**src/rtl/lcd_video_driver.sv**
```systemverilog
// Parametrised LCD raster driver: porch-programmable sync/DE timing, 13 test/stream
// display modes, and multi-pixel word unpacking from a show-ahead frame-buffer FIFO.
module lcd_video_driver #(
  parameter int H_SYNC          = 45,
  parameter int H_BACK          = 0,
  parameter int H_ACTIVE        = 480,
  parameter int H_FRONT         = 0,
  parameter int V_SYNC          = 16,
  parameter int V_BACK          = 0,
  parameter int V_ACTIVE        = 272,
  parameter int V_FRONT         = 0,
  parameter bit HS_POL          = 1'b0,
  parameter bit VS_POL          = 1'b0,
  parameter int COLOR_BITS      = 8,
  parameter int PIX_PER_WORD    = 4,
  parameter int DEBOUNCE_CYCLES = 50000,
  parameter int MODE_RESET      = 0
) (
  input  logic                                   clk_lcd,
  input  logic                                   lcd_rst,
  input  logic                                   key1,
  input  logic [PIX_PER_WORD*3*COLOR_BITS-1:0]   lcd_data,
  input  logic                                   lcd_empty,
  output logic                                   lcd_rden,
  output logic                                   lcd_framesync,
  output logic                                   lcd_underflow,
  output logic [3:0]                             lcd_mode,
  output logic                                   lcd_dclk,
  output logic                                   lcd_hsync,
  output logic                                   lcd_vsync,
  output logic                                   lcd_de,
  output logic [COLOR_BITS-1:0]                  lcd_r,
  output logic [COLOR_BITS-1:0]                  lcd_g,
  output logic [COLOR_BITS-1:0]                  lcd_b
);

  typedef enum logic [3:0] {
    MODE_BLACK, MODE_WHITE, MODE_RED, MODE_GREEN, MODE_BLUE,
    MODE_GRID8, MODE_GRID32, MODE_HGREY, MODE_VGREY,
    MODE_HRED, MODE_HGREEN, MODE_HBLUE, MODE_STREAM
  } mode_e;

  localparam int H_TOTAL = H_SYNC + H_BACK + H_ACTIVE + H_FRONT;
  localparam int V_TOTAL = V_SYNC + V_BACK + V_ACTIVE + V_FRONT;
  localparam int HW      = $clog2(H_TOTAL + 1);
  localparam int VW      = $clog2(V_TOTAL + 1);
  localparam int XW      = (COLOR_BITS > 6) ? COLOR_BITS : 6;
  localparam int YW      = (COLOR_BITS - 1 > 6) ? COLOR_BITS - 1 : 6;
  localparam int PW      = 3 * COLOR_BITS;
  localparam int LW      = (PIX_PER_WORD > 1) ? $clog2(PIX_PER_WORD) : 1;
  localparam int KW      = $clog2(DEBOUNCE_CYCLES + 1);

  localparam logic [HW-1:0] H_SYNC_END = HW'(H_SYNC);
  localparam logic [HW-1:0] H_ACT_BEG  = HW'(H_SYNC + H_BACK);
  localparam logic [HW-1:0] H_ACT_END  = HW'(H_SYNC + H_BACK + H_ACTIVE);
  localparam logic [HW-1:0] H_LAST     = HW'(H_TOTAL - 1);
  localparam logic [VW-1:0] V_SYNC_END = VW'(V_SYNC);
  localparam logic [VW-1:0] V_ACT_BEG  = VW'(V_SYNC + V_BACK);
  localparam logic [VW-1:0] V_ACT_END  = VW'(V_SYNC + V_BACK + V_ACTIVE);
  localparam logic [VW-1:0] V_LAST     = VW'(V_TOTAL - 1);
  localparam logic [KW-1:0] KEY_SAT    = KW'(DEBOUNCE_CYCLES);
  localparam logic [KW-1:0] KEY_FIRE   = KW'(DEBOUNCE_CYCLES - 1);
  localparam logic [LW-1:0] LANE_LAST  = LW'(PIX_PER_WORD - 1);
  localparam mode_e         MODE_INIT  = mode_e'(4'(MODE_RESET));

  logic [HW-1:0]         hcnt_q, hcnt_d;
  logic [VW-1:0]         vcnt_q, vcnt_d;
  logic [LW-1:0]         lane_q, lane_d;
  logic [KW-1:0]         key_cnt_q, key_cnt_d;
  mode_e                 pending_q, pending_d, mode_q, mode_d;
  logic                  hs_q, vs_q, de_q, fs_q, uf_q, uf_d;
  logic [COLOR_BITS-1:0] r_q, g_q, b_q, r_d, g_d, b_d;

  logic          h_last, v_last, h_act, v_act, active, frame_start;
  logic          press, need_pix;
  logic [XW-1:0] x;
  logic [YW-1:0] y;
  logic [PW-1:0] lane_pix;

  // Stage 0: raster counters, key debounce and mode bookkeeping.
  always_comb begin
    h_last      = (hcnt_q == H_LAST);
    v_last      = (vcnt_q == V_LAST);
    hcnt_d      = h_last ? '0 : hcnt_q + 1'b1;
    vcnt_d      = vcnt_q;
    if (h_last) vcnt_d = v_last ? '0 : vcnt_q + 1'b1;

    h_act       = (hcnt_q >= H_ACT_BEG) && (hcnt_q < H_ACT_END);
    v_act       = (vcnt_q >= V_ACT_BEG) && (vcnt_q < V_ACT_END);
    active      = h_act && v_act;
    frame_start = (hcnt_q == '0) && (vcnt_q == '0);
    x           = XW'(hcnt_q - H_ACT_BEG);
    y           = YW'(vcnt_q - V_ACT_BEG);

    // Lane restarts every line; H_ACTIVE being a word multiple makes it wrap cleanly.
    lane_d      = h_act ? ((lane_q == LANE_LAST) ? '0 : lane_q + 1'b1) : '0;
    lane_pix    = lcd_data[(PIX_PER_WORD - 1 - int'(lane_q)) * PW +: PW];

    key_cnt_d   = key1 ? '0 : ((key_cnt_q == KEY_SAT) ? key_cnt_q : key_cnt_q + 1'b1);
    press       = !key1 && (key_cnt_q == KEY_FIRE);
    pending_d   = pending_q;
    if (press) pending_d = (pending_q == MODE_STREAM) ? MODE_BLACK : mode_e'(pending_q + 4'd1);

    // The old pending value is taken here, so a press on the frame-start cycle waits a frame.
    mode_d      = frame_start ? pending_q : mode_q;
    need_pix    = (mode_d == MODE_STREAM) && active;
    uf_d        = (need_pix && lcd_empty) || (uf_q && !frame_start);
  end

  // NOTE: every always_comb output gets a default first, so no path can infer a latch.
  always_comb begin
    r_d = '0;
    g_d = '0;
    b_d = '0;
    if (active) begin
      case (mode_d)
        MODE_WHITE:  begin r_d = '1; g_d = '1; b_d = '1; end
        MODE_RED:    r_d = '1;
        MODE_GREEN:  g_d = '1;
        MODE_BLUE:   b_d = '1;
        MODE_GRID8:  if (!(x[3] ^ y[3])) begin r_d = '1; g_d = '1; b_d = '1; end
        MODE_GRID32: if (!(x[5] ^ y[5])) begin r_d = '1; g_d = '1; b_d = '1; end
        MODE_HGREY:  begin
          r_d = x[COLOR_BITS-1:0];
          g_d = x[COLOR_BITS-1:0];
          b_d = x[COLOR_BITS-1:0];
        end
        MODE_VGREY:  begin
          r_d = {y[COLOR_BITS-2:0], 1'b0};
          g_d = {y[COLOR_BITS-2:0], 1'b0};
          b_d = {y[COLOR_BITS-2:0], 1'b0};
        end
        MODE_HRED:   r_d = x[COLOR_BITS-1:0];
        MODE_HGREEN: g_d = x[COLOR_BITS-1:0];
        MODE_HBLUE:  b_d = x[COLOR_BITS-1:0];
        MODE_STREAM: if (!lcd_empty) begin
          r_d = lane_pix[COLOR_BITS-1:0];
          g_d = lane_pix[2*COLOR_BITS-1:COLOR_BITS];
          b_d = lane_pix[3*COLOR_BITS-1:2*COLOR_BITS];
        end
        default: ;
      endcase
    end
  end

  // NOTE: sequential state uses non-blocking assignments so every register samples pre-edge values.
  always_ff @(posedge clk_lcd) begin
    if (lcd_rst) begin
      hcnt_q    <= '0;
      vcnt_q    <= '0;
      lane_q    <= '0;
      key_cnt_q <= '0;
      pending_q <= MODE_INIT;
      mode_q    <= MODE_INIT;
      hs_q      <= ~HS_POL;
      vs_q      <= ~VS_POL;
      de_q      <= 1'b0;
      fs_q      <= 1'b0;
      uf_q      <= 1'b0;
      r_q       <= '0;
      g_q       <= '0;
      b_q       <= '0;
    end else begin
      hcnt_q    <= hcnt_d;
      vcnt_q    <= vcnt_d;
      lane_q    <= lane_d;
      key_cnt_q <= key_cnt_d;
      pending_q <= pending_d;
      mode_q    <= mode_d;
      hs_q      <= (hcnt_q < H_SYNC_END) ? HS_POL : ~HS_POL;
      vs_q      <= (vcnt_q < V_SYNC_END) ? VS_POL : ~VS_POL;
      de_q      <= active;
      fs_q      <= frame_start;
      uf_q      <= uf_d;
      r_q       <= r_d;
      g_q       <= g_d;
      b_q       <= b_d;
    end
  end

  // Pop is combinational so the FIFO head advances right after its last lane is used.
  assign lcd_rden      = need_pix && (lane_q == LANE_LAST) && !lcd_empty && !lcd_rst;
  assign lcd_framesync = fs_q;
  assign lcd_underflow = uf_q;
  assign lcd_mode      = mode_q;
  assign lcd_dclk      = clk_lcd;
  assign lcd_hsync     = hs_q;
  assign lcd_vsync     = vs_q;
  assign lcd_de        = de_q;
  assign lcd_r         = r_q;
  assign lcd_g         = g_q;
  assign lcd_b         = b_q;

endmodule

```
**config.mk**
```make
export PLATFORM = asap7
export DESIGN_NAME = lcd_video_driver
export DESIGN_NICKNAME = d
export VERILOG_FILES = /design/src/rtl/lcd_video_driver.sv
export SDC_FILE = /design/constraint.sdc
export NUM_CORES = 1
export LEC_CHECK = 0
export BUFFER_PORTS_ARGS = -buffer_cell BUFx2_ASAP7_75t_R
export CORE_MARGIN = 1.5
export CORE_UTILIZATION = 55
export CORNER = BC
export CTS_BUF_LIST = BUFx2_ASAP7_75t_R
export DETAILED_ROUTE_END_ITERATION = 12
export GPL_ROUTABILITY_DRIVEN = 0
export GPL_TIMING_DRIVEN = 1
export PLACE_DENSITY = 0.84
export SLEW_MARGIN = 0
export SYNTH_ARGS = -nofsm -noshare
export SYNTH_HDL_FRONTEND = slang
export SYNTH_SLANG_ARGS = --single-unit
```
**constraint.sdc**
```tcl
# times in ps, capacitances in fF
create_clock -name clk_lcd -period 635 [get_ports clk_lcd]
set_clock_uncertainty 15 [all_clocks]
set_input_delay 63.5 -clock clk_lcd [delete_from_list [all_inputs] [get_ports clk_lcd]]
set_output_delay 63.5 -clock clk_lcd [all_outputs]
set_load 2 [all_outputs]
```
==> results of run 1 <==
layout make-up:
class                           count  area, sq um
Inverter                           69         3.02
Clock inverter                      7        0.525
Clock buffer                       10        0.729
Fill cell                         689         47.0
Timing Repair Buffer              134         9.78
Tap cell                           84         2.45
Multi-Input combinational cell    444         46.6
Sequential cell                    74         21.6
flip-flops by register name (all words and copies together), names as in the netlist:
signal and flops:
lcd_framesync 1, key_cnt_q 16, vcnt_q 9, lcd_b 8, lcd_g 8, lcd_de 1, lcd_mode 4, hcnt_q 10
lcd_underflow 1, lane_q 2, lcd_hsync 1, pending_q 4, lcd_vsync 1, lcd_r 8
how the worst min path moves through the flow:
stage                   end         start  slack [ps]
2_1_floorplan  key_cnt_q[9]  key_cnt_q[9]          30
3_3_place_gp   key_cnt_q[9]  key_cnt_q[9]          32
3_5_place_dp   key_cnt_q[9]  key_cnt_q[9]          32
4_1_cts        pending_q[3]       lcd_rst          13
5_1_grt        pending_q[3]       lcd_rst          10
6_report       pending_q[3]       lcd_rst          15
kinds of logic after synthesis:
| logic type | Yosys count | share of synthesized area [%] |
|---|---|---|
| XOR/XNOR | 18 | 3.86 |
| AND/OR/NAND/NOR | 247 | 30.4 |
| buffers and inverters | 110 | 8.82 |
| AO/OA/AOI/OAI | 179 | 28.1 |
| flip-flops | 74 | 28.9 |
worst register-to-register path: stages, from the launching register on:
cell and delay [ps]:
DFFHQNx1 62, AND5x1 68, AND3x1 40, AND4x1 24, AO21x2 19, AND4x1 51
AO21x2 28, OA31x2 23
cell usage in the layout, fill, tap and decap left out, types with 3 or more instances in the layout:
master and n:
AND2x2 79, AND3x1 45, AND4x1 9, AND4x2 3, AO21x1 79, AO21x2 6
AO221x1 5, AO32x1 15, AOI211x1 3, BUFx2 143, DFFHQNx1 74, INVx1 70
NAND2x1 41, NAND3x1 3, NOR2x1 9, OA211x2 21, OA21x2 14, OA31x2 20
OAI21x1 8, OR2x2 23, OR3x1 16, OR4x1 9, OR5x1 4, XNOR2x2 12
XOR2x2 6
layer usage:
metal / part of all wire (%) / wire length (um) / vias up
M5: 5.8 / 98 / 2
M4: 14 / 238 / 96
M1: - / - / 2385
M7: 0 / 0 / -
M3: 45 / 767 / 429
M6: 0.059 / 1 / 0
M2: 35 / 586 / 3018
power breakdown:
part / internal, mW / total [mW] / switching (mW)
registers: 0.177 / 0.181 / 0.00334
clock network: 0.0271 / 0.0950 / 0.0679
logic: 0.0461 / 0.0889 / 0.0428
per-stage QoR:
| step | utilization, % | setup slack (ps) | power (mW) |
|---|---|---|---|
| 4_1_cts | 64.3 | 169 | 0.365 |
| 6_report | 64.3 | 171 | 0.365 |
| 5_1_grt | 64.3 | 165 | 0.375 |
| 2_1_floorplan | - | 226 | 0.262 |
| 3_3_place_gp | 63.4 | 226 | 0.279 |
| 3_5_place_dp | 63.4 | 226 | 0.280 |
==> impl_metrics.ini, run 1 <==
[outcome]
status = completed

[critical_path]
worstPathRequired_ps = 557
rrSetupSlack_ps = 296
arrival_ps = 386
crit_path_end = lcd_dclk
slowest_delay_ps = 26
cp-start-kind = clock port
worstRegToRegCells = 7
cpMostUsedCell = BUFx2
end_kind = output pin
critPathMaxFanout = 12
cp_cell_sequence = BUFx2 -> BUFx2 -> BUFx2
worst-setup-path-type = clk2out
path_buf_inv = 3
path_depth = 3
timing.critical_path.slowest_stage_cell = BUFx2
r2r-start = vcnt_q[5]
critPathTopFamily = buffers and inverters
reg2reg_to = lcd_r[1]
startpoint = clk_lcd

[floorplanning]
row_count = 42
die_w_um = 14.7
fp.dieH_um = 14.7
start_util_pct = 56.8
core_area_sq_um = 132
io_pins = 135
die_area_sq_um = 215

[route]
drc = 0
wirelength_mm = 1.69
vias_per_cell = 7.21
drtIter0Drc = 175
routed-via-count = 5930
ant_nets = 0
wl_per_cell_um = 2.06
first_pass_iters = 4

[global_route]
grt_use_total_pct = 9.52
use_m2_pct = 19.5
grt_pass1_vias = 5536
grt_pass1_wl_mm = 2.64
grt_max_degree = 59
gr-usage-m3_pct = 17.8
grt_overflow = 0
top_usage_layer = M2
grtUsagem4_pct = 5.41

[final_layout]
antenna_cells = 0
area_delta_synth_final_pct = 13.3
drive_gt1_share_pct = 46.5
final_cells = 822
fin_nets = 833
stdcell_area_sq_um = 84.7

[synth]
avgSynthCellArea_sq_um = 0.119
postSynth.asyncResetShare_pct = 0
yosys.area.top_type = DFFHQNx1
syn_inst = 628
yosysSeqAreaShare_pct = 28.9
syn_nets = 728
yosysWarnings = 1
synthTopCellsByCount = 79 x AND2x2, 79 x AO21x1, 74 x DFFHQNx1
synthesis.area_sq_um = 74.7
ys.flop_type = DFFHQNx1
ys_ff_latch = 74
yosys.area.top_type_share_pct = 28.9
yosysUniqueCellTypes = 39
synth_area_leaders = DFFHQNx1 29%, AND2x2 9.2%, AO21x1 9.2%, OA31x2 5.9%, AND3x1 5.3%

[power_and_ir_drop]
power_density_mw_per_mm2 = 4310
peakVddDrop_v = 0.00188
p_leak_nw = 56.3

[timing]
fin_hold_ws_ps = 14.6
setup_viol = 0
slew_violations = 0
slew-limit-headroom_pct = 38.7
worst_slew_pin_slew_ps = 196
final.setup.tns_ps = 0
rsz0062_at_grt = no
hold_viol_final = 0

[clock_network]
numCtsBuffers = 9
htreeDepth = 3
cts_tree = done
postCtsSetupBuffers = 0
clockBufferDepth = 2
hold_buffers = 0
cts_resized = 0
clkTransAtPathRegs_ps = 27
clk_latency_ps = 50
clockRootBuffer = BUFx2

[place]
hpwl_mm = 1.41
dp.cells = 806
portBuffers = 134
placed_cell_area_sq_um = 83.5

[hold_path]
worstHoldPathType = in2reg
holdPathStages = 2

[flow_run]
cap_violations = 0
(Power assumes the default switching activity.)
==> run 2, diff against run 1 <==
clock period = 450 ps   (was 635 ps; I/O delays follow)
==> impl_metrics.ini, run 2 (synthesis gave the netlist of run 1 again) <==
[global_route]
grt_overflow = 0
grt_max_degree = 58
grt_pass1_wl_mm = 2.67
grt_pass1_vias = 5708
grt_use_total_pct = 9.63

[floorplanning]
row_count = 42
core_area_sq_um = 132
fp.dieH_um = 14.7
die_area_sq_um = 215
start_util_pct = 56.8
die_w_um = 14.7
io_pins = 135

[place]
portBuffers = 134
hpwl_mm = 1.41
place_ws_ps = 117
dp.cells = 808

[power_and_ir_drop]
internal-power_mw = 0.357
combPwrFrac_pct = 24.0
power_density_mw_per_mm2 = 6180
swShare_pct = 32.2
p_leak_nw = 56.7
pwr-share-clk_pct = 27.6
seq_power_share_pct = 48.4
p_sw_mw = 0.170
peakVddDrop_v = 0.00251

[timing]
finalWorstSetupSlack_ps = 56.5
fin_hold_ws_ps = 5.87
final.setup.tns_ps = 0
min_period_ps = 394
worst_slew_pin_slew_ps = 125
rsz0062_at_grt = no
fmax_mhz = 2540
slew_violations = 0
fin_crit_sh_pct = 87.5
hold_viol_final = 0
slew-limit-headroom_pct = 60.9
setup_viol = 0

[route]
wl_per_cell_um = 2.07
first_pass_iters = 4
vias_per_cell = 7.31
wirelength_mm = 1.71
drtIter0Drc = 224
routed-via-count = 6030
ant_nets = 0
drc = 0

[final_layout]
fill_cells = 686
final_cells = 825
largest_reg_flops = 16
final_cell_mix = 144 x BUFx2, 79 x AO21x1, 79 x AND2x2
antenna_cells = 0
fin_nets = 836
top_regs = key_cnt_q x16, hcnt_q x10, vcnt_q x9
top_register = key_cnt_q
drive_gt1_share_pct = 46.8
area_delta_synth_final_pct = 14.0
layout_commonest_cell = BUFx2

[outcome]
status = completed

[clock_network]
hold_buffers = 1
numCtsBuffers = 9
clk_latency_ps = 51
clockBufferDepth = 2
cts_tree = done
cts_resized = 0
htreeDepth = 3
clockRootBuffer = BUFx2
clkTransAtPathRegs_ps = 30
postCtsSetupBuffers = 0

[critical_path]
rrSetupSlack_ps = 111
worst-setup-path-type = reg2out
r2r-start = vcnt_q[5]
critPathMaxFanout = 25
arrival_ps = 334
worstPathRequired_ps = 390
cp-start-kind = flip-flop
worstRegToRegCells = 7
end_kind = output pin
reg2reg_to = lcd_g[7]

[hold_path]
min_to = pending_q[3]
holdPathStages = 3
worstHoldPathType = in2reg
min_from = lcd_rst

[flow_run]
cap_violations = 0
run 2: final cells by class:
class	instances	area, sq um	area share [%]
Sequential cell	74	21.6	25.3
Timing Repair Buffer	137	10.0	11.8
Multi-Input combinational cell	444	46.6	54.6
Clock buffer	10	0.729	0.855
Inverter	69	3.02	3.54
Tap cell	84	2.45	2.87
Clock inverter	7	0.846	0.992
run 2: layer usage:
metal	track usage, %	routed length (um)	share of wire [%]
M5	4.21	104	6.1
M6	0	0	0
M7	0	0	0
M4	4.85	244	14
M3	18.3	786	46
M2	20.1	575	34
run 2: through the flow:
step           power [mW]  utilization, %  cell area [sq um]
3_5_place_dp        0.395            63.5               83.6
6_report            0.527            64.7               85.2
5_1_grt             0.540            64.7               85.2
4_1_cts             0.527            64.7               85.2
2_1_floorplan       0.370               -               74.7
3_3_place_gp        0.394            63.5               83.6
run 2: worst max-delay path: stages, from the launching register on:
cell,delay [ps]
DFFHQNx1,71
AND4x1,30
AND5x2,41
NAND3x1,18
NAND2x2,23
AND4x2,52
AND3x1,26
BUFx2,17
run 2: power groups by stage:
stage	Clock [mW]	Sequential [mW]	Combinational, mW
after floorplan	0.00566	0.262	0.102
after global placement	0.00566	0.265	0.123
after detailed placement	0.00566	0.265	0.125
after CTS	0.147	0.255	0.125
after global routing	0.155	0.255	0.130
final	0.145	0.255	0.126
run 2: how the worst max path moves through the flow:
stage,start,endpoint,depth (start not counted)
global route,hcnt_q[0],lcd_rden,7
global placement,hcnt_q[0],lcd_rden,7
finish,hcnt_q[0],lcd_rden,7
detailed placement,vcnt_q[5],lcd_g[7],7
floorplan,hcnt_q[6],lcd_rden,8
CTS,hcnt_q[0],lcd_rden,7
